## src/rtl/issue_scoreboard.sv

```systemverilog
// rtl/issue_scoreboard.sv - per-register pending-write scoreboard gating decode-to-execute issue
// Tracks outstanding writes, stalls RAW/WAW/fence hazards, supports flush and writeback bypass.
module issue_scoreboard #(
  parameter int NREGS  = 32,
  parameter int REG_W  = 5,
  parameter int CNT_W  = 2,
  parameter int BYPASS = 1
) (
  input  logic              clk,
  input  logic              rst,
  input  logic              u_valid,
  output logic              u_rdy,
  input  logic [REG_W-1:0]  rs1,
  input  logic              rs1_en,
  input  logic [REG_W-1:0]  rs2,
  input  logic              rs2_en,
  input  logic [REG_W-1:0]  rd,
  input  logic              rd_en,
  input  logic              fence,
  output logic              d_valid,
  input  logic              d_rdy,
  input  logic              wb_valid,
  input  logic [REG_W-1:0]  wb_rd,
  input  logic              flush,
  output logic              sb_empty,
  output logic [31:0]       stall_cycles,
  output logic              err
);

  localparam logic [CNT_W-1:0] CNT_MAX = '1;
  localparam logic [CNT_W-1:0] CNT_ONE = CNT_W'(1);

  logic [CNT_W-1:0] r_cnt     [NREGS];
  logic [CNT_W-1:0] w_cnt_nxt [NREGS];
  logic             r_sb_empty;
  logic [31:0]      r_stall;
  logic             r_err;

  logic [CNT_W-1:0] w_cnt_rs1;
  logic [CNT_W-1:0] w_cnt_rs2;
  logic [CNT_W-1:0] w_cnt_rd;
  logic [CNT_W-1:0] w_cnt_wb;
  logic             w_raw1;
  logic             w_raw2;
  logic             w_waw;
  logic             w_fnc;
  logic             w_hazard;
  logic             w_fire;
  logic             w_inc;
  logic             w_dec;
  logic             w_same;
  logic             w_underflow;
  logic             w_overflow;
  logic             w_all_zero;
  logic             w_stall_inc;

  assign w_cnt_rs1 = r_cnt[rs1];
  assign w_cnt_rs2 = r_cnt[rs2];
  assign w_cnt_rd  = r_cnt[rd];
  assign w_cnt_wb  = r_cnt[wb_rd];

  // A writeback retiring the last pending write of a source resolves its RAW now.
  always_comb begin
    w_raw1 = rs1_en && (rs1 != '0) && (w_cnt_rs1 != '0) &&
             !((BYPASS != 0) && wb_valid && (wb_rd == rs1) && (w_cnt_rs1 == CNT_ONE));
    w_raw2 = rs2_en && (rs2 != '0) && (w_cnt_rs2 != '0) &&
             !((BYPASS != 0) && wb_valid && (wb_rd == rs2) && (w_cnt_rs2 == CNT_ONE));
    w_waw  = rd_en && (rd != '0) && (w_cnt_rd == CNT_MAX);
    w_fnc  = fence && !r_sb_empty;
    w_hazard = w_raw1 || w_raw2 || w_waw || w_fnc;
  end

  assign d_valid = u_valid && !w_hazard && !flush && !rst;
  assign u_rdy   = d_rdy   && !w_hazard && !flush && !rst;
  assign w_fire  = u_valid && u_rdy;

  assign w_inc       = w_fire && rd_en && (rd != '0);
  assign w_dec       = wb_valid && (wb_rd != '0) && (w_cnt_wb != '0);
  assign w_same      = w_inc && w_dec && (rd == wb_rd);
  assign w_underflow = wb_valid && (wb_rd != '0) && (w_cnt_wb == '0);
  assign w_overflow  = w_inc && !w_same && (w_cnt_rd == CNT_MAX);
  assign w_stall_inc = u_valid && !u_rdy && !flush && !rst;

  // Next-state counters; x0 is pinned to zero and flush wins over everything.
  always_comb begin
    w_all_zero = 1'b1;
    for (int i = 0; i < NREGS; i++) begin
      w_cnt_nxt[i] = r_cnt[i];
      if (flush || (i == 0)) begin
        w_cnt_nxt[i] = '0;
      end else if (!w_same) begin
        if (w_inc && (rd == REG_W'(i)) && (r_cnt[i] != CNT_MAX)) begin
          w_cnt_nxt[i] = r_cnt[i] + CNT_ONE;
        end
        if (w_dec && (wb_rd == REG_W'(i))) begin
          w_cnt_nxt[i] = r_cnt[i] - CNT_ONE;
        end
      end
      if (w_cnt_nxt[i] != '0) begin
        w_all_zero = 1'b0;
      end
    end
  end

  always_ff @(posedge clk) begin
    if (rst) begin
      for (int i = 0; i < NREGS; i++) begin
        r_cnt[i] <= '0;
      end
      r_sb_empty <= 1'b1;
      r_stall    <= '0;
      r_err      <= 1'b0;
    end else begin
      for (int i = 0; i < NREGS; i++) begin
        r_cnt[i] <= w_cnt_nxt[i];
      end
      r_sb_empty <= w_all_zero;
      if (w_stall_inc && (r_stall != 32'hFFFF_FFFF)) begin
        r_stall <= r_stall + 32'd1;
      end
      if (!flush && (w_underflow || w_overflow)) begin
        r_err <= 1'b1;
      end
    end
  end

  assign sb_empty     = r_sb_empty;
  assign stall_cycles = r_stall;
  assign err          = r_err;

endmodule

```

## config.mk

```make
export PLATFORM = ihp-sg13g2
export DESIGN_NAME = issue_scoreboard
export DESIGN_NICKNAME = d
export VERILOG_FILES = /design/src/rtl/issue_scoreboard.sv
export SDC_FILE = /design/constraint.sdc
export NUM_CORES = 1
export LEC_CHECK = 0
export ABC_AREA = 1
export CAP_MARGIN = 20
export CORE_UTILIZATION = 25
export CTS_CLUSTER_SIZE = 5
export DETAILED_ROUTE_END_ITERATION = 16
export DONT_BUFFER_PORTS = 1
export PLACE_DENSITY = 0.46
export SLEW_MARGIN = 20
export SYNTH_ARGS = -nofsm -noshare
export SYNTH_HDL_FRONTEND = slang
export SYNTH_SLANG_ARGS = --single-unit
```

## constraint.sdc

```tcl
create_clock -name clk -period 2.55 [get_ports clk]
set_input_delay 0.1275 -clock clk [delete_from_list [all_inputs] [get_ports clk]]
set_output_delay 0.1275 -clock clk [all_outputs]
set_load 0.005 [all_outputs]
```

# Word-level counts from Yosys, hierarchy flattened
# Memories as Yosys holds them, arrays and structs flattened.
# Index checks and enable logic that the tools add are counted.
# word_totals
register_bits	34
ramBits	64
input_bits	30
out_inout_bits	36
word_cells	567
memories	1
# memory_table
memory	words	width	read_ports	rd_ports_with_merged_regs	wr	line	source
r_cnt	32	2	35	0	32	33	logic [CNT_W-1:0] r_cnt [NREGS];
# classes
n_addsub	63
eq_ne	100
n_mux	190
n_bitwise	32
n_reduce_logical	178
# ops
cell	count
2-to-1 mux 2 bit	156
== test 5 bit (second input constant)	32
logical AND 1 bit	127
== test 5 x 4 -> 1 bit (second input constant)	16
nonzero test 2 bit	34
adder 2 x 1 -> 2 bit (second input constant)	31
inequality test 2 bit (second input constant)	31
subtractor 2 x 1 -> 2 bit (second input constant)	31
== test 5 x 3 -> 1 bit (second input constant)	8
2-to-1 mux 1 bit	34
adder 32 x 1 -> 32 bit (second input constant)	1
inequality test 32 bit (second input constant)	1
OR 1 bit	32
== test 5 x 2 -> 1 bit (second input constant)	4
nonzero test 5 bit	4
== test 5 bit	3
== test 5 x 1 -> 1 bit (second input constant)	2
zero test 1 bit	8
== test 2 x 1 -> 1 bit (second input constant)	2
logical OR 1 bit	4
== test 2 bit (second input constant)	1
zero test 2 bit	1

# Longest topological paths before layout
# Gate-level depths: netlist of the first run.
# depth
ltp_word	53
depth_mapped	30
depth_no_buf	27

# Worst setup path after synthesis of the first run
# Ideal clock, no wire load.
# synth_path
path_type	reg2reg
start	register r_stall[2] (netlist: stall_cycles[2])
end	register r_stall[29] (netlist: stall_cycles[29])
setup_ps	120
arrival_time_ps	2254
required_time_ps	2430
setup_slack_ps	176
path_stages_with_launch	26
path_buffers	1
path_cell_list	dfrbpq_1 -> nand3_1 -> nor2b_2 -> nand2_2 -> nor2_2 -> nand2_2 -> nor2b_2 -> nand2_2 -> nor2b_2 -> nand2_2 -> nor2b_2 -> nand2_2 -> nor3_2 -> nand2_2 -> nor2_2 -> nand2_2 -> nor2_2 -> nand4_1 -> nor3_2 -> nand3_1 -> nor3_2 -> nor2_2 -> buf_8 -> nand2_2 -> nand2_2 -> nor2_2
# synth_between
elab_chain_cells	2
elab_cells_between_ends	3
classes_between	add/sub: 1; eq/ne: 1; reduce/logical: 1
# synth_rtl
item	line	source
from (decl)	36	logic [31:0] r_stall;
from (signal assigned)	119	r_stall <= r_stall + 32'd1;
branches (longest 2 deep; another with adder 32 x 1 -> 32 bit)	-	
# Parallel ways; which one is timed is not known.
# A chain may end at the register's enable or synchronous reset.

# Worst setup path in the final report of the first run
# layout_path
start	register r_stall[0] (netlist: stall_cycles[0])
end	register r_stall[4] (netlist: stall_cycles[4])
# Same word-level chain as after synthesis.

==> run_results.csv, run 1 <==
group,metric,value,unit
routing,detail_route.drc_violations,0,
logic_synthesis,synth.cell_area,0.0161,mm2
clock_network,cts_buffers,17,
grt,number_of_global_route_vias_before_repair,11100,
critical_path,worst-setup-path-type,"reg -> reg",
routing,wl_per_cell,28.1,um
cells_and_area,layout-area-overhead-vs-synth,37.4,%
min_path,min-delay-path-class,"in -> reg",
clock_network,tritoncts_num_sinks,96,
clock_network,clkLatencyLatePin,0.31,ns
grt,overflow,0,
power_and_ir_drop,clock_power_share,0.373,
sta,timing_max_transition_violations_final,0,
floorplanning,horizontal_die_dimension,289,um
critical_path,timing.critical_path.from,"stall_cycles[0]",
cells_and_area,layout.nets,2039,
clock_network,h-tree-depth,4,
sta,setup_viol,31,
power_and_ir_drop,power_leakage,2650,nW
cells_and_area,final_common_cell,"sg13g2_buf_1",
run,max_cap_viol,0,
logic_synthesis,synth_seq_cells,96,
critical_path,crit_required,2.74,ns
floorplanning,chipHeight,289,um
sta,setup_repair_after_global_routing_missed_its_margin,"yes",
cells_and_area,postLayoutCellArea,0.0222,mm2
clock_network,cts_tree,"built",
logic_synthesis,synth.top_cells.by_area,"sg13g2_dfrbpq_1, sg13g2_nand2_1, sg13g2_nand3_1, sg13g2_nor2_1, sg13g2_xnor2_1",
min_path,origin_of_the_worst_min_delay_path,"rst",
logic_synthesis,syn_area_per_cell,10.9,um2
critical_path,worstPathArrival,2.91,ns
critical_path,worstSetupEndpointType,"flop",
place,hpwl_reported_at_the_end_of_detailed_placement,43.6,mm
critical_path,timing.critical_path.fanout_max,2,
power_and_ir_drop,total_net_switching_power,0.694,mW
clock_network,ctsLongestPathBuffers,2,
cells_and_area,core_util_final,0.350,
critical_path,worst_r2r_startpoint,"stall_cycles[0]",
sta,fin_worst_hold_slack,-0.114,ns
place,place_area,0.0188,mm2
grt,grtUsageTotal,0.0880,
routing,dr_total_vias,11200,
floorplanning,floorplan.initialDensity,0.255,
cells_and_area,antenna_cells,0,
cells_and_area,post_route_cells_drive_above_1_share,0.176,
power_and_ir_drop,max-vdd-ir-drop,5840,uV
clock_network,cts.reportedPaths.clkPinSlew,0.03,ns
critical_path,cp-start-kind,"flop",
cells_and_area,layout.cells.most_common_list,"sg13g2_buf_1, sg13g2_nand2_1, sg13g2_nand3_1",
floorplanning,floorplan.tapcells,0,
routing,first_pass_iters,5,
sta,drv_fanout,1,
grt,antenna_found_initial,0,
sta,timing_hold_violations_final,28,
place,port-buffer-count,0,
power_and_ir_drop,p_sw_frac,0.182,
power_and_ir_drop,power-per-cell-area,172,mW/mm2
clock_network,hold_buffers,20,
grt,grt_max_degree,45,
power_and_ir_drop,seqPwrFrac,0.540,
routing,route.detailed.vias_per_inst,5.59,
floorplanning,die_area,0.0835,mm2
sta,layout_worst_path_cycle_share,1.07,
sta,slew-limit-headroom,0.867,
logic_synthesis,yosys.area.top_type_share,0.292,
run_status,failed_checks,"hold timing, fanout limit, setup timing",
logic_synthesis,synthesis.instances,1485,
routing,drt_iter0_markers,745,
critical_path,cp_slowest_cell,"sg13g2_dfrbpq_1",
power_and_ir_drop,p_int,3.11,mW
grt,grt_pass1_wl,82.2,mm
logic_synthesis,synthDistinctLibCells,25,
floorplanning,row_count,66,
logic_synthesis,ys_warn_count,1,
sta,final.min_clock_period,2.72,ns
place,place_congestion,0.542,
sta,worst_clock_skew,0.00999,ns
routing,final_antenna_violating_net_count,0,
sta,actual_slew_at_the_worst_max_slew_pin,0.334,ns
critical_path,critPathMostFrequentCell,"sg13g2_buf_1",
routing,totalWireLength,56.4,mm
run_status,run_status,"finished with violations",
floorplanning,coreArea,0.0632,mm2
clock_network,root_buffer,"sg13g2_buf_8",
sta,maxClockFrequency,0.367,GHz
critical_path,worst_path_largest_cell_delay,0.18,ns
power_and_ir_drop,comb_power_share,0.087,
logic_synthesis,synth_area_leader,"sg13g2_dfrbpq_1",
floorplanning,io-pin-count,66,
logic_synthesis,synth_sequential_area_ratio,0.292,
sta,final_worst_path_setup_slack,-0.175,ns
## logic make-up (layout without fill, tap and decap cells)
kind of cell,count (synthesis),in the layout,synth area share
AO/OA/AOI/OAI,133,133,0.0778
XOR/XNOR,58,58,0.0522
buffers and inverters,211,638,0.0868
flip-flops,96,96,0.292
other,1,96,0.000450
AND/OR/NAND/NOR,986,986,0.491
## power groups by stage
stage	clock network [mW]	registers (mW)	logic, mW
3_5_place_dp	0	2.07	0.302
6_report	1.42	2.06	0.333
3_3_place_gp	0	2.07	0.303
4_1_cts	1.47	2.05	0.307
2_1_floorplan	0	2.07	0.201
5_1_grt	1.54	2.05	0.364
## what timing repair did
| item | 4_1_cts | 5_1_grt |
|---|---|---|
| setup buffers | 166 | 42 |
| cloned | 0 | 0 |
| setup endpoints to repair | 16 | 57 |
| pin swaps | 2 | 82 |
| resized for setup | 13 | 245 |
| endpoints found under the hold margin | 41 | 24 |
## metrics by stage
stage	hold WS, ns	setup TNS (ns)	power (mW)	setup WS (ns)	instances
2_1_floorplan	0.276	0	2.27	0.176	1580
4_1_cts	-0.112	-0.0487	3.83	-0.0187	1995
3_5_place_dp	0.244	-0.288	2.37	-0.254	1792
3_3_place_gp	0.243	-0.273	2.38	-0.273	1792
5_1_grt	-0.0904	-11.48	3.95	-0.402	2007
6_report	-0.114	-3.40	3.81	-0.175	2007
## critical path, delay by kind of cell, from the launching register on
kind / cells / cell delay (ns)
AND/OR/NAND/NOR: 3 / 0.28
buffers and inverters: 28 / 2.05
AO/OA/AOI/OAI: 1 / 0.07
flip-flops: 1 / 0.18
## state kept, by name, summed over array words and instances (netlist names)
register,flops
stall_cycles,32
err,1
sb_empty,1
r_cnt,62
## synth_stat cells
library cell and number:
sg13g2_a22oi_1 21, sg13g2_o21ai_1 43, sg13g2_dfrbpq_1 96, sg13g2_buf_2 22, sg13g2_buf_1 74, sg13g2_xnor2_1 55
sg13g2_nor2_1 224, sg13g2_nor2b_1 11, sg13g2_nand2_1 430, sg13g2_nand2_2 23, sg13g2_inv_1 112, sg13g2_and2_1 3
sg13g2_xor2_1 3, sg13g2_nand2b_1 12, sg13g2_buf_8 1, sg13g2_nor2b_2 5, sg13g2_nand3_1 190, sg13g2_nand4_1 27
sg13g2_a221oi_1 2, sg13g2_a21oi_1 67, sg13g2_nor3_2 3, sg13g2_nor3_1 44, sg13g2_tiehi 1, sg13g2_nor2_2 14
sg13g2_buf_4 2
## worst paths after layout
path	endpoint	slack (ns)	cells past startpoint
worst max-delay path	stall_cycles[4]	-0.17	32
worst min-delay path	r_cnt[15][1]	-0.11	1
worst max register to register	stall_cycles[4]	-0.17	32
worst min register to register	stall_cycles[21]	0.31	2
## metal layers
metal   share of wire  wire length [um]  up-vias  global-route usage
Metal3           0.47             26300      405               0.150
Metal2           0.47             26800     5022               0.201
Metal5         0.0041               231        -            0.000408
Metal4          0.054              3070       17             0.00501
Metal1              -                 -     5776                   -
## layout make-up
cell class                      count  area [um2]
Sequential cell                    96        4780
Inverter                          112         684
Multi-Input combinational cell   1177       10500
Fill cell                        4358       41100
Timing Repair Buffer              509        4770
Clock buffer                       17         749
Tie cell                           96         697
(Power assumes the default switching activity.)
==> run 2: changes to the inputs <==
--- a/config.mk
+++ b/config.mk
@@ -7,6 +7,7 @@
 export LEC_CHECK = 0
 export ABC_AREA = 1
 export CAP_MARGIN = 20
+export CORE_MARGIN = 24
 export CORE_UTILIZATION = 25
 export CTS_CLUSTER_SIZE = 5
 export DETAILED_ROUTE_END_ITERATION = 16
==> run 2 against run 1 <==
Against the previous run:
- critical path type unchanged
- worst hold slack got worse by 0.0039 ns
- wire length increased by 3.5%
- core utilization about the same
- final cell count grew 0.90%
- sequential share of layout area decreased by 0.12 points
- critical path depth fell by 3
- clock power barely moved
- via count grew 3.6%
- first-iteration DRC count increased by 5.9%
- clock skew grew 0.0051 ns
- count of clock-buffer cells in the layout is the same
- design area rose by 0.13%
- largest cell class unchanged
- the run still ends with hold timing, fanout limit, setup timing unresolved
==> run_results.csv, run 2 (synthesis results as in run 1) <==
group,metric,value,unit
run_status,run_status,"finished with violations",
run_status,failed_checks,"hold timing, fanout limit, setup timing",
cells_and_area,area_occupied_by_multi_input_gates,0.0104,mm2
cells_and_area,layout-area-overhead-vs-synth,37.6,%
grt,grtUsagemetal4,0.00463,
routing,dr_wl_metal3,27.1,mm
place,hpwl_reported_at_the_end_of_detailed_placement,44.7,mm
critical_path,worstPathArrival,3.10,ns
clock_network,tritoncts_num_sinks,96,
sta,fin_worst_hold_slack,-0.118,ns
routing,detailroute.wirelength.metal4,3.49,mm
sta,timing_max_transition_violations_final,0,
grt,grt_max_degree,45,
place,port-buffer-count,0,
clock_network,ctsLongestPathBuffers,2,
floorplanning,coreArea,0.0633,mm2
routing,wl_per_cell,28.8,um
cells_and_area,layout.nets,2057,
place,place_congestion,0.543,
critical_path,worst-setup-path-type,"reg -> reg",
routing,metal2Wirelength,27.6,mm
grt,grtUsageTotal,0.0842,
critical_path,cp-start-kind,"flop",
floorplanning,io-pin-count,66,
floorplanning,floorplan.initialDensity,0.254,
power_and_ir_drop,power-per-cell-area,173,mW/mm2
grt,overflow,0,
sta,setup_repair_after_global_routing_missed_its_margin,"yes",
sta,worst_clock_skew,0.0151,ns
floorplanning,die_area,0.0912,mm2
critical_path,path_buf_inv,5,
critical_path,worstSetupEndpointType,"flop",
routing,totalWireLength,58.3,mm
critical_path,timing.critical_path.fanout_max,8,
routing,first_pass_iters,5,
grt,number_of_global_route_vias_before_repair,11500,
sta,final.min_clock_period,2.90,ns
sta,final_worst_path_setup_slack,-0.350,ns
sta,timing_hold_violations_final,40,
sta,layout_worst_path_cycle_share,1.14,
place,dp_cells,1823,
critical_path,worst_path_largest_cell_delay,0.18,ns
routing,dr_total_vias,11600,
clock_network,clkLatencyLatePin,0.32,ns
power_and_ir_drop,max-vdd-ir-drop,4420,uV
cells_and_area,largest_register_ff_count,62,
sta,actual_slew_at_the_worst_max_slew_pin,0.308,ns
cells_and_area,postLayoutCellArea,0.0222,mm2
clock_network,cts_tree,"built",
floorplanning,horizontal_die_dimension,302,um
place,place_area,0.0191,mm2
floorplanning,row_count,66,
place,place_ws,-0.301,ns
cells_and_area,antenna_cells,0,
grt,use_metal2,0.196,
sta,slew-limit-headroom,0.877,
grt,grt_pass1_wl,85.5,mm
cells_and_area,largest_register,"r_cnt",
routing,final_antenna_violating_net_count,0,
critical_path,cpLargestDelayFamily,"simple AND/OR/NAND/NOR gates",
floorplanning,floorplan.tapcells,0,
clock_network,cts.reportedPaths.clkPinSlew,0.03,ns
run,max_cap_viol,0,
routing,drt_iter0_markers,789,
clock_network,root_buffer,"sg13g2_buf_8",
cells_and_area,layout.cells.most_common_list,"sg13g2_buf_1, sg13g2_nand2_1, sg13g2_nor2_1",
routing,detail_route.drc_violations,0,
critical_path,cp_slowest_cell,"sg13g2_dfrbpq_1",
critical_path,crit_required,2.75,ns
routing,route.detailed.vias_per_inst,5.74,
critical_path,critPathMostFrequentCell,"sg13g2_nand2_2",
power_and_ir_drop,power_leakage,2650,nW
min_path,min-delay-path-class,"in -> reg",
cells_and_area,final_cell_count_no_fill,2025,
clock_network,h-tree-depth,4,
grt,grt.busiest_layer,"Metal2",
clock_network,cts_buffers,17,
critical_path,reg2reg_setup_slack,-0.35,ns
cells_and_area,nFillCells,4353,
sta,setup_viol,33,
grt,grt_use_metal3,0.142,
cells_and_area,regArea,0.00476,mm2
grt,antenna_found_initial,0,
sta,drv_fanout,1,
sta,maxClockFrequency,0.345,GHz
floorplanning,chipHeight,302,um
cells_and_area,final_common_cell,"sg13g2_buf_1",
cells_and_area,post_route_cells_drive_above_1_share,0.155,
-- run 2: metal layers --
layer	up-vias	share of wire
Metal5	-	0.0024
Metal3	466	0.46
Metal2	5340	0.47
Metal4	8	0.060
Metal1	5814	-
-- run 2: report_power, final --
part | internal [mW] | switching [mW]
logic | 0.125 | 0.215
clock network | 0.942 | 0.501
registers | 2.05 | 0.00665
total | 3.12 | 0.724
-- run 2: repair_timing --
action / in CTS / in global routing
endpoints found under the setup margin: 32 / 55
setup buffers: 221 / 33
hold buffers: 22 / 1
gates resized for setup: 46 / 180
hold endpoints to repair: 41 / 23
pin swaps: 21 / 78
-- run 2: path summary, 6_finish.rpt --
check | startpoint | to | depth (start not counted)
min reg2reg | stall_cycles[21] | stall_cycles[21] | 2
max | stall_cycles[0] | stall_cycles[19] | 29
max reg2reg | stall_cycles[0] | stall_cycles[19] | 29
min | rst | r_cnt[11][1] | 1
-- run 2: area by class of cell --
cell class	instances	area share
multi-input combinational	1177	0.469
tie	96	0.0314
clock buffer	17	0.0338
inverter	112	0.0298
sequential	96	0.215
timing repair buffer	527	0.221
-- run 2: per-stage QoR --
| step | util | total power [mW] | setup TNS [ns] |
|---|---|---|---|
| final | 0.350 | 3.84 | -9.75 |
| after global routing | 0.350 | 3.97 | -16.95 |
| after CTS | 0.343 | 3.85 | -1.44 |
| after detailed placement | 0.301 | 2.38 | -2.71 |
| after global placement | 0.301 | 2.38 | -2.22 |
| after floorplan | - | 2.27 | 0 |
==> run 3: changes to the inputs <==
--- a/config.mk
+++ b/config.mk
@@ -9,10 +9,10 @@
 export CAP_MARGIN = 20
 export CORE_MARGIN = 24
 export CORE_UTILIZATION = 25
-export CTS_CLUSTER_SIZE = 5
 export DETAILED_ROUTE_END_ITERATION = 16
 export DONT_BUFFER_PORTS = 1
 export PLACE_DENSITY = 0.46
+export SKIP_CTS_REPAIR_TIMING = 1
 export SLEW_MARGIN = 20
 export SYNTH_ARGS = -nofsm -noshare
 export SYNTH_HDL_FRONTEND = slang
==> run 3 against run 2 <==
Against the previous run:
- the run ends with fanout limit, setup timing unresolved
- worst setup slack better by 0.20 ns
- count of clock-buffer cells in the layout unchanged
- final cell count down 8.3%
- die area unchanged
- worst hold slack better by 0.15 ns
- flip-flop and latch count unchanged
==> run_results.csv, run 3 (synthesis results as in run 1) <==
group,metric,value,unit
routing,final_antenna_violating_net_count,0,
critical_path,worst_path_largest_cell_delay,0.18,ns
grt,number_of_global_route_vias_before_repair,10600,
sta,maxClockFrequency,0.370,GHz
critical_path,reg2reg_setup_slack,-0.15,ns
sta,slew-limit-headroom,0.813,
min_path,min-delay-path-class,"in -> reg",
place,place_ws,-0.301,ns
clock_network,cts_buffers,17,
floorplanning,floorplan.tapcells,0,
critical_path,critPathMostFrequentCell,"sg13g2_nand2_2",
power_and_ir_drop,total_net_switching_power,0.725,mW
place,port-buffer-count,0,
critical_path,worst_r2r_startpoint,"stall_cycles[0]",
clock_network,cts.reportedPaths.clkPinSlew,0.03,ns
clock_network,cts_tree,"built",
sta,final_worst_path_setup_slack,-0.151,ns
power_and_ir_drop,comb_power_share,0.088,
clock_network,h-tree-depth,4,
critical_path,cp_slowest_cell,"sg13g2_dfrbpq_1",
sta,fin_tns_setup,-2.83,ns
min_path,whs_endpoint,"sb_empty",
clock_network,ctsLongestPathBuffers,2,
power_and_ir_drop,seqPwrFrac,0.536,
sta,drv_fanout,3,
power_and_ir_drop,max-vdd-ir-drop,3710,uV
cells_and_area,layout.nets,1889,
critical_path,worst_r2r_endpoint,"stall_cycles[5]",
grt,grt_pass1_wl,79.1,mm
place,place_congestion,0.543,
floorplanning,die_area,0.0912,mm2
routing,route.detailed.vias_per_inst,5.85,
cells_and_area,largest_register_ff_count,62,
routing,drt_iter0_markers,688,
grt,antenna_found_initial,0,
clock_network,clkLatencyLatePin,0.31,ns
sta,timing_max_transition_violations_final,0,
floorplanning,chipHeight,302,um
sta,final.min_clock_period,2.70,ns
cells_and_area,post_route_cells_drive_above_1_share,0.102,
floorplanning,io-pin-count,66,
sta,layout_worst_path_cycle_share,1.06,
sta,setup_viol,32,
run_status,run_status,"finished with violations",
routing,detail_route.drc_violations,0,
cells_and_area,core_util_final,0.322,
cells_and_area,antenna_cells,0,
critical_path,worst-setup-path-type,"reg -> reg",
cells_and_area,layout.cells.most_common_list,"sg13g2_nand2_1, sg13g2_buf_1, sg13g2_nor2_1",
floorplanning,horizontal_die_dimension,302,um
run_status,failed_checks,"fanout limit, setup timing",
run,max_cap_viol,0,
place,hpwl_reported_at_the_end_of_detailed_placement,44.7,mm
cells_and_area,layout-area-overhead-vs-synth,26.5,%
critical_path,worstSetupEndpointType,"flop",
floorplanning,floorplan.initialDensity,0.254,
power_and_ir_drop,p_sw_frac,0.189,
min_path,origin_of_the_worst_min_delay_path,"flush",
critical_path,timing.critical_path.fanout_max,8,
power_and_ir_drop,total_power,3.83,mW
cells_and_area,final_common_cell,"sg13g2_nand2_1",
power_and_ir_drop,clock_power_share,0.376,
floorplanning,coreArea,0.0633,mm2
critical_path,cp-start-kind,"flop",
floorplanning,row_count,66,
routing,wl_per_cell,30.0,um
routing,totalWireLength,55.6,mm
sta,setup_repair_after_global_routing_missed_its_margin,"yes",
clock_network,root_buffer,"sg13g2_buf_8",
grt,overflow,0,
grt,grt_max_degree,45,
min_path,whs_path_depth,4,
power_and_ir_drop,power_leakage,2740,nW
sta,worst_clock_skew,0.0136,ns
clock_network,tritoncts_num_sinks,96,
critical_path,crit_required,2.74,ns
routing,first_pass_iters,5,
grt,grtUsageTotal,0.0784,
critical_path,ff2ff_path_depth,28,
critical_path,worstPathArrival,2.90,ns
cells_and_area,largest_register,"r_cnt",
sta,actual_slew_at_the_worst_max_slew_pin,0.469,ns
power_and_ir_drop,power-per-cell-area,188,mW/mm2
sta,fin_worst_hold_slack,0.0347,ns
sta,timing_hold_violations_final,0,
power_and_ir_drop,p_int,3.11,mW
routing,dr_total_vias,10900,
[run 3: worst max path at each step]
stage                          from               end  slack [ns]  cells after the start
floorplan           stall_cycles[2]  stall_cycles[29]        0.18                     25
global placement             rs2[1]          sb_empty       -0.32                     28
detailed placement           rs2[1]          sb_empty       -0.30                     28
CTS                    r_cnt[19][1]          sb_empty       -0.18                     27
global route        stall_cycles[0]  stall_cycles[10]       -0.41                     26
finish              stall_cycles[0]   stall_cycles[5]       -0.15                     28
[run 3: metrics by stage]
stage | instance area, um2 | instances
floorplan | 16800 | 1580
global placement | 19100 | 1823
detailed placement | 19100 | 1823
CTS | 19800 | 1840
global route | 20400 | 1857
finish | 20400 | 1857
[run 3: worst max-delay path, delay by kind of cell (launching register included)]
family	cells	cell delay, ns
DFF	1	0.18
and+or+nand+nor	25	2.14
buffers and inverters	3	0.25
[run 3: power by group through the flow]
stage | combinational, mW | sequential, mW | clock (mW)
floorplan | 0.201 | 2.07 | 0
global placement | 0.305 | 2.07 | 0
detailed placement | 0.304 | 2.07 | 0
CTS | 0.305 | 2.05 | 1.49
global route | 0.372 | 2.05 | 1.54
finish | 0.339 | 2.05 | 1.44
[run 3: final cells by class]
type                            count  area, um2
Clock buffer                       17        749
Fill cell                        4461      43000
Inverter                          112        615
Multi-Input combinational cell   1177      10200
Sequential cell                    96       4710
Tie cell                           96        697
Timing Repair Buffer              359       3410
[run 3: layer usage]
metal / routed length, um / vias to the layer above / global-route usage
Metal1: - / 5482 / -
Metal2: 26200 / 4977 / 0.177
Metal3: 26500 / 382 / 0.138
Metal4: 2670 / 20 / 0.00298
Metal5: 244 / - / 0
